**src/rtl/id_ex_if.sv**
```systemverilog
// ID/EX pipeline register bundle: decode-side inputs, execute-side registered outputs.
// The slave modport is the register itself; the master modport is the surrounding datapath.
interface id_ex_if #(
   parameter int DATA_W = 32,
   parameter int REG_AW = 5,
   parameter int CNT_W  = 16
);
   logic [2:0]        ex_in;
   logic [2:0]        m_in;
   logic [1:0]        wb_in;
   logic              id_valid;
   logic [DATA_W-1:0] pc4_in;
   logic [DATA_W-1:0] rs_data_in;
   logic [DATA_W-1:0] rt_data_in;
   logic [DATA_W-1:0] imm_in;
   logic [REG_AW-1:0] rs_in;
   logic [REG_AW-1:0] rt_in;
   logic [REG_AW-1:0] rd_in;
   logic              stall_in;
   logic              flush;

   logic [2:0]        ex_out;
   logic [2:0]        m_out;
   logic [1:0]        wb_out;
   logic              ex_valid;
   logic [DATA_W-1:0] pc4_q;
   logic [DATA_W-1:0] rs_data_q;
   logic [DATA_W-1:0] rt_data_q;
   logic [DATA_W-1:0] imm_q;
   logic [REG_AW-1:0] rs_q;
   logic [REG_AW-1:0] rt_q;
   logic [REG_AW-1:0] rd_q;
   logic              hazard_stall;
   logic [CNT_W-1:0]  bubble_cnt;

   modport master (
      output ex_in, m_in, wb_in, id_valid, pc4_in, rs_data_in, rt_data_in, imm_in,
             rs_in, rt_in, rd_in, stall_in, flush,
      input  ex_out, m_out, wb_out, ex_valid, pc4_q, rs_data_q, rt_data_q, imm_q,
             rs_q, rt_q, rd_q, hazard_stall, bubble_cnt
   );

   modport slave (
      input  ex_in, m_in, wb_in, id_valid, pc4_in, rs_data_in, rt_data_in, imm_in,
             rs_in, rt_in, rd_in, stall_in, flush,
      output ex_out, m_out, wb_out, ex_valid, pc4_q, rs_data_q, rt_data_q, imm_q,
             rs_q, rt_q, rd_q, hazard_stall, bubble_cnt
   );
endinterface

```
**src/rtl/id_ex_stage_reg.sv**
```systemverilog
// ID/EX pipeline register with hold, bubble insertion and a saturating bubble counter.
// Define ID_EX_HAZARD_EN to build in load-use detection (hazard_stall); otherwise it is tied to 0.
module id_ex_stage_reg #(
   parameter int DATA_W = 32,
   parameter int REG_AW = 5,
   parameter int CNT_W  = 16
) (
   input  logic     clk,
   input  logic     rst_n,
   id_ex_if.slave   bus
);

   logic [2:0]        r_ex_p1;
   logic [2:0]        r_m_p1;
   logic [1:0]        r_wb_p1;
   logic              r_vld_p1;
   logic [DATA_W-1:0] r_pc4_p1;
   logic [DATA_W-1:0] r_rs_data_p1;
   logic [DATA_W-1:0] r_rt_data_p1;
   logic [DATA_W-1:0] r_imm_p1;
   logic [REG_AW-1:0] r_rs_p1;
   logic [REG_AW-1:0] r_rt_p1;
   logic [REG_AW-1:0] r_rd_p1;
   logic [CNT_W-1:0]  r_bubble_cnt;

   logic w_hazard;
   logic w_bubble;

   function automatic logic [CNT_W-1:0] sat_inc(input logic [CNT_W-1:0] c);
      return (c == {CNT_W{1'b1}}) ? c : c + CNT_W'(1);
   endfunction

`ifdef ID_EX_HAZARD_EN
   // Uses only registered state plus decode register numbers, so no loop through the control unit.
   assign w_hazard = r_vld_p1 & r_m_p1[1] & (r_rt_p1 != '0) & bus.id_valid &
                     ((r_rt_p1 == bus.rs_in) | (r_rt_p1 == bus.rt_in));
`else
   assign w_hazard = 1'b0;
`endif

   assign w_bubble = bus.flush | w_hazard;

   // ID -> EX boundary
   always_ff @(posedge clk or negedge rst_n) begin
      if (!rst_n) begin
         r_ex_p1      <= '0;
         r_m_p1       <= '0;
         r_wb_p1      <= '0;
         r_vld_p1     <= 1'b0;
         r_pc4_p1     <= '0;
         r_rs_data_p1 <= '0;
         r_rt_data_p1 <= '0;
         r_imm_p1     <= '0;
         r_rs_p1      <= '0;
         r_rt_p1      <= '0;
         r_rd_p1      <= '0;
         r_bubble_cnt <= '0;
      end else if (!bus.stall_in) begin
         if (w_bubble) begin
            r_ex_p1      <= '0;
            r_m_p1       <= '0;
            r_wb_p1      <= '0;
            r_vld_p1     <= 1'b0;
            r_bubble_cnt <= sat_inc(r_bubble_cnt);
         end else begin
            r_ex_p1  <= bus.ex_in & {3{bus.id_valid}};
            r_m_p1   <= bus.m_in  & {3{bus.id_valid}};
            r_wb_p1  <= bus.wb_in & {2{bus.id_valid}};
            r_vld_p1 <= bus.id_valid;
         end
         // Operands travel even through a bubble; only control is squashed.
         r_pc4_p1     <= bus.pc4_in;
         r_rs_data_p1 <= bus.rs_data_in;
         r_rt_data_p1 <= bus.rt_data_in;
         r_imm_p1     <= bus.imm_in;
         r_rs_p1      <= bus.rs_in;
         r_rt_p1      <= bus.rt_in;
         r_rd_p1      <= bus.rd_in;
      end
   end

   assign bus.ex_out       = r_ex_p1;
   assign bus.m_out        = r_m_p1;
   assign bus.wb_out       = r_wb_p1;
   assign bus.ex_valid     = r_vld_p1;
   assign bus.pc4_q        = r_pc4_p1;
   assign bus.rs_data_q    = r_rs_data_p1;
   assign bus.rt_data_q    = r_rt_data_p1;
   assign bus.imm_q        = r_imm_p1;
   assign bus.rs_q         = r_rs_p1;
   assign bus.rt_q         = r_rt_p1;
   assign bus.rd_q         = r_rd_p1;
   assign bus.hazard_stall = w_hazard;
   assign bus.bubble_cnt   = r_bubble_cnt;

endmodule
```
**src/flat_wrapper.sv**
```systemverilog
// flat-port wrapper written by rule: the top's interface ports become plain ports
module id_ex_stage_reg_flat 
#(
   parameter int DATA_W = 32,
   parameter int REG_AW = 5,
   parameter int CNT_W  = 16
)
  (clk, rst_n, bus_ex_in, bus_m_in, bus_wb_in, bus_id_valid, bus_pc4_in, bus_rs_data_in, bus_rt_data_in, bus_imm_in, bus_rs_in, bus_rt_in, bus_rd_in, bus_stall_in, bus_flush, bus_ex_out, bus_m_out, bus_wb_out, bus_ex_valid, bus_pc4_q, bus_rs_data_q, bus_rt_data_q, bus_imm_q, bus_rs_q, bus_rt_q, bus_rd_q, bus_hazard_stall, bus_bubble_cnt);
  id_ex_if #(.DATA_W(DATA_W), .REG_AW(REG_AW), .CNT_W(CNT_W)) bus_i ();
  input  logic clk;
  input  logic rst_n;
  input wire logic [$bits(bus_i.ex_in)-1:0] bus_ex_in;
  input wire logic [$bits(bus_i.m_in)-1:0] bus_m_in;
  input wire logic [$bits(bus_i.wb_in)-1:0] bus_wb_in;
  input wire logic [$bits(bus_i.id_valid)-1:0] bus_id_valid;
  input wire logic [$bits(bus_i.pc4_in)-1:0] bus_pc4_in;
  input wire logic [$bits(bus_i.rs_data_in)-1:0] bus_rs_data_in;
  input wire logic [$bits(bus_i.rt_data_in)-1:0] bus_rt_data_in;
  input wire logic [$bits(bus_i.imm_in)-1:0] bus_imm_in;
  input wire logic [$bits(bus_i.rs_in)-1:0] bus_rs_in;
  input wire logic [$bits(bus_i.rt_in)-1:0] bus_rt_in;
  input wire logic [$bits(bus_i.rd_in)-1:0] bus_rd_in;
  input wire logic [$bits(bus_i.stall_in)-1:0] bus_stall_in;
  input wire logic [$bits(bus_i.flush)-1:0] bus_flush;
  output wire logic [$bits(bus_i.ex_out)-1:0] bus_ex_out;
  output wire logic [$bits(bus_i.m_out)-1:0] bus_m_out;
  output wire logic [$bits(bus_i.wb_out)-1:0] bus_wb_out;
  output wire logic [$bits(bus_i.ex_valid)-1:0] bus_ex_valid;
  output wire logic [$bits(bus_i.pc4_q)-1:0] bus_pc4_q;
  output wire logic [$bits(bus_i.rs_data_q)-1:0] bus_rs_data_q;
  output wire logic [$bits(bus_i.rt_data_q)-1:0] bus_rt_data_q;
  output wire logic [$bits(bus_i.imm_q)-1:0] bus_imm_q;
  output wire logic [$bits(bus_i.rs_q)-1:0] bus_rs_q;
  output wire logic [$bits(bus_i.rt_q)-1:0] bus_rt_q;
  output wire logic [$bits(bus_i.rd_q)-1:0] bus_rd_q;
  output wire logic [$bits(bus_i.hazard_stall)-1:0] bus_hazard_stall;
  output wire logic [$bits(bus_i.bubble_cnt)-1:0] bus_bubble_cnt;
  assign bus_i.ex_in = bus_ex_in;
  assign bus_i.m_in = bus_m_in;
  assign bus_i.wb_in = bus_wb_in;
  assign bus_i.id_valid = bus_id_valid;
  assign bus_i.pc4_in = bus_pc4_in;
  assign bus_i.rs_data_in = bus_rs_data_in;
  assign bus_i.rt_data_in = bus_rt_data_in;
  assign bus_i.imm_in = bus_imm_in;
  assign bus_i.rs_in = bus_rs_in;
  assign bus_i.rt_in = bus_rt_in;
  assign bus_i.rd_in = bus_rd_in;
  assign bus_i.stall_in = bus_stall_in;
  assign bus_i.flush = bus_flush;
  assign bus_ex_out = bus_i.ex_out;
  assign bus_m_out = bus_i.m_out;
  assign bus_wb_out = bus_i.wb_out;
  assign bus_ex_valid = bus_i.ex_valid;
  assign bus_pc4_q = bus_i.pc4_q;
  assign bus_rs_data_q = bus_i.rs_data_q;
  assign bus_rt_data_q = bus_i.rt_data_q;
  assign bus_imm_q = bus_i.imm_q;
  assign bus_rs_q = bus_i.rs_q;
  assign bus_rt_q = bus_i.rt_q;
  assign bus_rd_q = bus_i.rd_q;
  assign bus_hazard_stall = bus_i.hazard_stall;
  assign bus_bubble_cnt = bus_i.bubble_cnt;
  id_ex_stage_reg #(.DATA_W(DATA_W), .REG_AW(REG_AW), .CNT_W(CNT_W)) u_core (.clk(clk), .rst_n(rst_n), .bus(bus_i));
endmodule
```
**config.mk**
```make
export PLATFORM = ihp-sg13g2
export DESIGN_NAME = id_ex_stage_reg_flat
export DESIGN_NICKNAME = d
export VERILOG_FILES = /design/src/rtl/id_ex_if.sv /design/src/rtl/id_ex_stage_reg.sv /design/src/flat_wrapper.sv
export SDC_FILE = /design/constraint.sdc
export NUM_CORES = 1
export LEC_CHECK = 0
export ABC_AREA = 0
export BUFFER_PORTS_ARGS = -buffer_cell sg13g2_buf_2
export CAP_MARGIN = 40
export CORE_MARGIN = 20
export CORE_UTILIZATION = 48
export CTS_CLUSTER_SIZE = 5
export DETAILED_ROUTE_END_ITERATION = 7
export PLACE_DENSITY = 0.89
export REMOVE_ABC_BUFFERS = 1
export SKIP_CTS_REPAIR_TIMING = 1
export SLEW_MARGIN = 20
export SYNTH_ARGS = -nofsm -noshare
export SYNTH_HDL_FRONTEND = slang
export SYNTH_SLANG_ARGS = --single-unit
```
**constraint.sdc**
```tcl
create_clock -name clk -period 1.34 [get_ports clk]
set_input_delay 0.268 -clock clk [delete_from_list [all_inputs] [get_ports clk]]
set_output_delay 0.268 -clock clk [all_outputs]
set_load 0.02 [all_outputs]
```
==> reports/qor.txt, run 1 <==
Worst Clk Skew: 0.00545 ns
Finished Layout Cells: 834
Post-Syn Instances: 407
CTS tree: built
Final instance area: 0.0167 sq mm
Final setup TNS: 0 ns
Period utilisation layout: 89.1%
Worst IR drop on VDD: 4500 uV
DPL Wire Length: 24000 um
Critical path fanouts, max: 8
Max Slew Vio Count: 0
Final Hold Fails: 0
Post-DP Area: 0.0152 sq mm
Htree depth: 5
Iter 0 DRT Violations: 199
Worst Reg-to-Reg Cells: 5
Congestion Overflow GR: 0
Share of layout cells above drive strength 1: 48.8%
Setup Viol. Count Final: 0
CP Capture Type: flop
Ports: 325
Initial core utilization: 49.9%
Worst slew margin: 89.1%
Num Clock Sinks: 168
Tapcells: 0
Die width: 197 um
Clock Tree Root: buf_8
Total CTS buffers: 49
Classification of the worst-slack hold path: input pin to flop
Crit Reg-Reg Endpoint: u_core.bus.bubble_cnt[10]
CP Launch Type: flop
Hold Path Stages: 3
Drt via density: 5.73
Pins over their fanout limit: 1
Largest net degree at the start of global routing: 17
Placer congestion estimate: 0.635
PwrDens: 852 mW/mm^2
Most common cell after layout, fill and taps aside: buf_2
Post-place setup slack: 0.160 ns
Tightest Pin Transition: 0.273 ns
Sink of the worst hold path: u_core.bus.m_out[2]
Most frequent cells in the layout: 344 x buf_2, 168 x dfrbpq_1, 145 x mux2_1
Synth-to-layout area growth: 42.3%
Synth Cell Area: 0.0118 sq mm
Register bit count reported by yosys: 168
Post-DRT Antenna Nets: 0
Post-synthesis cell type count: 28
WP data arrival: 1.44 ns
Synth Warn #: 1
Final net count: 984
Failing checks: fanout limit
Clk buf depth: 3
Area leader, netlist: dfrbpq_1
Post-synth top area share: 69.9%
Total routing usage reported by global routing: 9.95%
First-pass GRT wire length: 42500 um
Final worst slack: 0.146 ns
DRT Wirelength: 29400 um
Status: finished, violations left
Fin crit period: 1.19 ns
Hold slack final: 0.0828 ns
Drt pass-1 iters: 4
Unrepaired setup endpoints after global routing: no
Launching point of the worst reg2reg path: u_core.bus.bubble_cnt[1]
Clk slew on worst S/H paths: 0.03 ns
Worst-Skew Late Latency: 0.37 ns
Sequential area share after synthesis: 69.9%
Syn avg cell area: 28.9 sq um
Vias: 4779
Initial antenna violation count: 0
Min-delay src: bus_m_in[2]
Pleak: 0.590 uW
Avg WL per Cell: 35.3 um
Vias in the first global route: 5192
Dominant cells by area after synthesis: dfrbpq_1 70%, mux2_1 22%, buf_1 1.0%, xnor2_1 0.74%, a22oi_1 0.74%
DRC: 0
# diodes: 0
Highest Clock Rate: 837 MHz
Die area: 0.0386 sq mm
Placed insts: 777
Reg2reg setup slack: 0.15 ns
Req. time, crit path: 1.59 ns
Die Y: 197 um
Critical setup path kind: flop to flop
Max-cap viol count: 0
Row count: 40
Core Box Area: 0.0236 sq mm
Port bufs: 323
[critical path: stages (launching register included)]
cell and delay [ns]:
dfrbpq_1 0.22, nand4_1 0.24, nor3_2 0.20, buf_2 0.16, nand4_1 0.14, xnor2_1 0.12
[Yosys cell counts]
cell type / number
nand3b_1: 1
nand2_1: 3
nor3_1: 2
nor2b_1: 3
dfrbpq_1: 168
and2_1: 2
buf_2: 2
nand2b_1: 3
a22oi_1: 8
nor3_2: 2
mux2_1: 145
or3_1: 1
and3_1: 1
xor2_1: 3
or2_2: 1
a21o_1: 2
a21oi_1: 4
buf_8: 1
nand3_1: 6
nand4_1: 7
nor2_1: 3
buf_1: 17
xnor2_1: 6
tielo: 1
inv_1: 12
o21ai_1: 1
nor4_2: 1
and4_1: 1
[routing by layer]
layer   GRT usage [%]  vias to the layer above  wire length (um)  share of wire (%)
Metal1              -                     2434                 -                  -
Metal2           25.5                     2292             16200                 55
Metal3           15.4                       53             12900                 44
Metal4              0                        0               306                1.0
Metal5              0                        -                 0                  0
[cells by family after synthesis]
family | share of synthesized area [%]
flops | 69.9
simple gates | 3.25
compound gates | 1.34
buf+inv | 1.96
other cells | 0.0617
xor+xnor | 1.11
mux | 22.4
[report_power, final]
part	internal, uW	switching, uW
logic	750	799
clock network	3550	1620
registers	7320	219
[sequential cells by signal (all words and copies together) (netlist names)]
register,cells
u_core.bus.rs_q,5
u_core.bus.m_out,3
u_core.bus.ex_valid,1
u_core.bus.wb_out,2
u_core.bus.imm_q,32
u_core.bus.rt_data_q,32
u_core.bus.bubble_cnt,16
u_core.bus.ex_out,3
u_core.bus.rs_data_q,32
u_core.bus.rd_q,5
u_core.bus.rt_q,5
u_core.bus.pc4_q,32
[area by class of cell]
class	count	area [sq um]
clock buffers	49	1500
clock inverters	8	43.5
fillers	954	6840
inverters	12	65.3
multi-input cells	206	3300
flip-flops and latches	168	8230
tie cells	1	7.26
repair buffers	390	3590
[how the worst max path moves through the flow]
stage                                   startpoint  cells past startpoint  slack, ns                         to
after global placement    u_core.bus.bubble_cnt[1]                      5       0.20  u_core.bus.bubble_cnt[10]
after CTS                 u_core.bus.bubble_cnt[1]                      5       0.15  u_core.bus.bubble_cnt[10]
after global routing      u_core.bus.bubble_cnt[1]                      5       0.04  u_core.bus.bubble_cnt[10]
final                     u_core.bus.bubble_cnt[1]                      5       0.15  u_core.bus.bubble_cnt[10]
after floorplan           u_core.bus.bubble_cnt[0]                      4       0.05  u_core.bus.bubble_cnt[14]
after detailed placement  u_core.bus.bubble_cnt[1]                      5       0.16  u_core.bus.bubble_cnt[13]
[per-stage QoR]
stage          util (%)  power [uW]
2_1_floorplan         -        8210
3_3_place_gp       64.4        9070
3_5_place_dp       64.4        9130
4_1_cts            71.0       14300
5_1_grt            71.0       14700
6_report           71.0       14300
Note: power is estimated with default switching activity, not from simulation.
==> run 2, diff against run 1 <==
--- a/config.mk
+++ b/config.mk
@@ -5,7 +5,7 @@
 export SDC_FILE = /design/constraint.sdc
 export NUM_CORES = 1
 export LEC_CHECK = 0
-export ABC_AREA = 0
+export ABC_AREA = 1
 export BUFFER_PORTS_ARGS = -buffer_cell sg13g2_buf_2
 export CAP_MARGIN = 40
 export CORE_MARGIN = 20
@@ -15,7 +15,7 @@
 export PLACE_DENSITY = 0.89
 export REMOVE_ABC_BUFFERS = 1
 export SKIP_CTS_REPAIR_TIMING = 1
-export SLEW_MARGIN = 20
+export SLEW_MARGIN = 0
 export SYNTH_ARGS = -nofsm -noshare
 export SYNTH_HDL_FRONTEND = slang
 export SYNTH_SLANG_ARGS = --single-unit
==> reports/qor.txt, run 2 <==
Hold Path Stages: 3
Min-delay src: bus_m_in[0]
Port bufs: 323
Simple-Gate Fraction of Synth Area: 5.65%
Ports: 325
Final Hold Fails: 0
Clk slew on worst S/H paths: 0.03 ns
Xor/xnor cell area share of the yosys netlist: 1.19%
Final worst slack: -0.211 ns
Highest Clock Rate: 645 MHz
Share of layout cells above drive strength 1: 48.2%
Final instance area: 0.0173 sq mm
Congestion Overflow GR: 0
Placer congestion estimate: 0.612
Worst path most repeated cell: nand2_2
Tightest Pin Transition: 0.220 ns
Dominant cells by area after synthesis: dfrbpq_1 68%, mux2_1 21%, nand2_2 2.0%, nand3_1 1.3%, buf_1 1.1%
Cell with the most instances after synthesis: dfrbpq_1
Most common cell after layout, fill and taps aside: buf_2
Setup Viol. Count Final: 16
Die Y: 199 um
Pins over their fanout limit: 1
Clock Tree Root: buf_8
Drt pass-1 iters: 4
Area leader, netlist: dfrbpq_1
Post-Syn Instances: 456
Initial core utilization: 49.4%
Row count: 41
Pleak: 0.632 uW
# diodes: 0
Syn avg cell area: 26.7 sq um
Max-cap viol count: 0
First-pass GRT wire length: 42300 um
Largest family of logic cells by synthesized area: multiplexers
Most frequent cells in the layout: 340 x buf_2, 167 x dfrbpq_1, 143 x mux2_1
DRC: 0
Buf+Inv Stages, Crit Path: 1
Critical path fanouts, max: 8
Largest net degree at the start of global routing: 17
Total routing usage reported by global routing: 9.68%
Post-synthesis cell type count: 21
Clock Power Share: 36.6%
DPL Wire Length: 23800 um
Power Internal: 11500 uW
Post-synthesis mux area share: 21.3%
Req. time, crit path: 1.59 ns
Worst-Skew Late Latency: 0.37 ns
CP Capture Type: flop
Fin crit period: 1.55 ns
Synth Cell Area: 0.0122 sq mm
Final net count: 1051
Worst Reg-to-Reg Cells: 11
Post-synth top cells: 168 x dfrbpq_1, 143 x mux2_1, 25 x inv_1
Initial antenna violation count: 0
Placed insts: 840
Worst path max stage delay: 0.19 ns
Failing checks: fanout limit, setup timing
Comb pwr share: 10.8%
Launching point of the worst reg2reg path: u_core.bus.bubble_cnt[1]
Post-DRT Antenna Nets: 0
Worst Setup SP: u_core.bus.bubble_cnt[1]
Worst Clk Skew: 0.00703 ns
Finished Layout Cells: 901
Vias: 4926
WP data arrival: 1.80 ns
Clk buf depth: 3
Switching share of power: 18.2%
PwrDens: 818 mW/mm^2
Reg2reg setup slack: -0.21 ns
Critical setup path kind: flop to flop
Post-place setup slack: -0.0978 ns
Drt via density: 5.47
Sw power: 2570 uW
Total CTS buffers: 49
Register bit count reported by yosys: 168
Worst slew margin: 91.2%
Classification of the worst-slack hold path: input pin to flop
Tapcells: 0
Synth-to-layout area growth: 41.9%
CTS tree: built
Area fraction in compound gates after synthesis: 0.969%
Post-DP Area: 0.0156 sq mm
Avg WL per Cell: 32.8 um
Unrepaired setup endpoints after global routing: yes
Num Clock Sinks: 168
Vias in the first global route: 5463
Worst IR drop on VDD: 6840 uV
CP Launch Type: flop
Die area: 0.0397 sq mm
CP Cell Sequence: nand2_2 -> nor3_2 -> nand3_1 -> nor3_2 -> nand3_1 -> nor3_2 -> nand3_1 -> nand2_2 -> buf_8 -> nand2_2 -> nand2_2
Sink of the worst hold path: u_core.bus.m_out[0]
Die width: 199 um
Final core utilization: 70.1%
Core Box Area: 0.0246 sq mm
FILL cells: 994
Status: finished, violations left
Sequential fraction of design power: 52.6%
Post-synth top area share: 67.7%
Crit Reg-Reg Endpoint: u_core.bus.bubble_cnt[1]
Sequential area share after synthesis: 67.7%
Htree depth: 5
Top_reg_cell synth: dfrbpq_1
Top delay family on crit path: simple AND/OR/NAND/NOR gates
Period utilisation layout: 116%
Iter 0 DRT Violations: 192
Max Slew Vio Count: 0
Critical path's slowest cell: dfrbpq_2
Synth Warn #: 1
DRT Wirelength: 29500 um
-- run 2: per-stage QoR --
| stage | total power (uW) | setup TNS [ns] | hold slack, ns |
|---|---|---|---|
| 4_1_cts | 14100 | -1.18 | 0.0646 |
| 2_1_floorplan | 8110 | -4.88 | 0.324 |
| 3_3_place_gp | 8930 | -0.0410 | 0.281 |
| 3_5_place_dp | 8970 | -0.928 | 0.284 |
| 6_report | 14100 | -3.16 | 0.0790 |
| 5_1_grt | 14500 | -5.31 | 0.0604 |
-- run 2: layout make-up --
type	count	area (sq um)	area share (%)
tie	1	7.26	0.0421
multi-input combinational	238	3570	20.7
clock buffer	49	1500	8.72
timing repair buffer	412	3770	21.8
sequential	168	8230	47.7
inverter	25	138	0.799
clock inverter	8	43.5	0.252
-- run 2: worst max path at each step --
stage                                     endpoint  cells past startpoint
after floorplan           u_core.bus.bubble_cnt[0]                     10
after global placement    u_core.bus.bubble_cnt[5]                     10
after detailed placement  u_core.bus.bubble_cnt[4]                     10
after CTS                 u_core.bus.bubble_cnt[4]                     10
after global routing      u_core.bus.bubble_cnt[3]                     11
final                     u_core.bus.bubble_cnt[1]                     11
-- run 2: cell families after synthesis --
group	Yosys count
buffers and inverters	49
and+or+nand+nor	72
xor gates and xnor gates	10
AOI/OAI and AO/OA	13
DFF	168
other	1
muxes	143
-- run 2: worst register-to-register path: cells and delay by family (launching register included) --
family | cells | stage delay [ns]
flip-flops | 1 | 0.19
buffers and inverters | 1 | 0.10
AND/OR/NAND/NOR | 10 | 1.15
-- run 2: power by group through the flow --
stage               Sequential [uW]  Clock (uW)  Combinational [uW]
floorplan                      7730           0                 378
global placement               7440           0                1490
detailed placement             7460           0                1520
CTS                            7420        5200                1530
global route                   7450        5430                1630
finish                         7420        5170                1530
-- run 2: routing by layer --
metal	GRT usage (%)	wire (um)	vias up
Metal1	-	-	2582
Metal2	23.2	15400	2296
Metal5	0	0	-
Metal4	0	292	0
Metal3	16.3	13800	48
==> run 3, diff against run 2 <==
--- a/config.mk
+++ b/config.mk
@@ -8,12 +8,12 @@
 export ABC_AREA = 1
 export BUFFER_PORTS_ARGS = -buffer_cell sg13g2_buf_2
 export CAP_MARGIN = 40
-export CORE_MARGIN = 20
 export CORE_UTILIZATION = 48
 export CTS_CLUSTER_SIZE = 5
 export DETAILED_ROUTE_END_ITERATION = 7
 export PLACE_DENSITY = 0.89
 export REMOVE_ABC_BUFFERS = 1
+export SETUP_SLACK_MARGIN = 0.3
 export SKIP_CTS_REPAIR_TIMING = 1
 export SLEW_MARGIN = 0
 export SYNTH_ARGS = -nofsm -noshare
==> reports/qor.txt, run 3 (synthesis gave the netlist of run 2 again) <==
Status: finished, violations left
Failing checks: fanout limit, setup timing
Critical setup path kind: flop to flop
CP Cell Sequence: nand2_2 -> nor3_2 -> nand3_1 -> nor3_2 -> nand3_1 -> nor3_2 -> buf_2 -> nand3_1 -> buf_4 -> nand2_2 -> nor2b_2
WP data arrival: 1.78 ns
Row count: 41
DPL Wire Length: 22900 um
Setup Viol. Count Final: 16
Share of layout cells above drive strength 1: 49.8%
Ports: 325
Max-cap viol count: 0
Drt pass-1 iters: 4
Classification of the worst-slack hold path: input pin to flop
Fin crit period: 1.53 ns
DRT Wirelength: 28900 um
Final Hold Fails: 0
Most common cell after layout, fill and taps aside: buf_2
CP Capture Type: flop
Worst path max stage delay: 0.20 ns
# diodes: 0
CP Launch Type: flop
Post-DRT Antenna Nets: 0
Total Power: 14200 uW
First-pass GRT wire length: 40900 um
Placed insts: 836
Metal3 Resource Use GR: 16.1%
CTS tree: built
Htree depth: 5
Worst-Skew Late Latency: 0.37 ns
Clk buf depth: 3
Metal4 Use GR: 0.0473%
Die area: 0.0377 sq mm
Req. time, crit path: 1.59 ns
Core Box Area: 0.0246 sq mm
Largest net degree at the start of global routing: 17
Final worst slack: -0.187 ns
Worst Setup SP: u_core.bus.bubble_cnt[1]
Placer congestion estimate: 0.612
Congestion Overflow GR: 0
Tapcells: 0
Final instance area: 0.0173 sq mm
Worst Clk Skew: 0.00572 ns
Tightest Pin Transition: 0.233 ns
Critical path fanouts, max: 4
Final setup TNS: -2.56 ns
Period utilisation layout: 114%
Initial antenna violation count: 0
Total routing usage reported by global routing: 9.83%
Min-delay src: bus_ex_in[0]
Total CTS buffers: 49
Worst IR drop on VDD: 8060 uV
Num Clock Sinks: 168
Die Y: 194 um
Vias in the first global route: 5395
Max Slew Vio Count: 0
Clock Tree Root: buf_8
Iter 0 DRT Violations: 209
PwrDens: 818 mW/mm^2
Vias: 4883
Initial core utilization: 49.4%
Post-DP Area: 0.0156 sq mm
Post-place setup slack: -0.108 ns
Clk slew on worst S/H paths: 0.03 ns
Die width: 194 um
Unrepaired setup endpoints after global routing: yes
Pins over their fanout limit: 1
Finished Layout Cells: 900
Launching point of the worst reg2reg path: u_core.bus.bubble_cnt[1]
Final net count: 1050
Pleak: 0.629 uW
GR Util Metal2: 24.0%
Worst slew margin: 90.7%
DRC: 0
Highest Clock Rate: 655 MHz
Avg WL per Cell: 32.1 um
Synth-to-layout area growth: 42.6%
GR peak layer: Metal2
Port bufs: 323
Critical path's slowest cell: dfrbpq_2
Most frequent cells in the layout: 342 x buf_2, 159 x dfrbpq_1, 143 x mux2_1
Drt via density: 5.43
run 3: cell types whose count changed in the layout (fill, tap and decap cells not counted), moves of 2 or more:
cell | previous run | this run
buf_2 | 340 | 342
dfrbpq_1 | 167 | 159
buf_8 | 41 | 46
dfrbpq_2 | 1 | 9
buf_1 | 60 | 53
run 3: where the power goes:
| group | switching [uW] | internal [uW] |
|---|---|---|
| registers | 169 | 7250 |
| clock network | 1610 | 3560 |
| logic | 802 | 796 |
run 3: final timing paths:
| check | end | slack (ns) | depth (start not counted) |
|---|---|---|---|
| max in group asynchronous | u_core.bus.bubble_cnt[12] | 0.70 | 3 |
| min in group asynchronous | u_core.bus.bubble_cnt[10] | 0.30 | 2 |
| hold reg to reg | u_core.bus.m_out[1] | 0.29 | 2 |
| hold / removal | u_core.bus.ex_out[0] | 0.08 | 3 |
| setup / recovery | u_core.bus.bubble_cnt[13] | -0.19 | 11 |
| setup reg to reg | u_core.bus.bubble_cnt[13] | -0.19 | 11 |
run 3: stage by stage:
stage	util (%)	hold slack, ns
after floorplan	-	0.324
after global placement	63.5	0.279
after detailed placement	63.5	0.282
after CTS	69.7	0.0588
after global routing	70.5	0.0539
final	70.5	0.0811
run 3: worst max-delay path, delay by kind of cell, from the launching register on:
kind | cells | cell delay, ns
simple gates | 9 | 0.97
buf+inv | 2 | 0.24
flops | 1 | 0.20
run 3: metal layers:
metal,vias up,wire length [um]
Metal1,2577,-
Metal2,2232,15300
Metal3,68,13200
Metal4,6,257
Metal5,-,33
run 3: layout make-up:
type / instances / area [sq um]
Tie cell: 1 / 7.26
Multi-Input combinational cell: 238 / 3570
Sequential cell: 168 / 8250
Timing Repair Buffer: 411 / 3840
Clock buffer: 49 / 1500
Inverter: 25 / 136
Fill cell: 990 / 7270
Clock inverter: 8 / 43.5
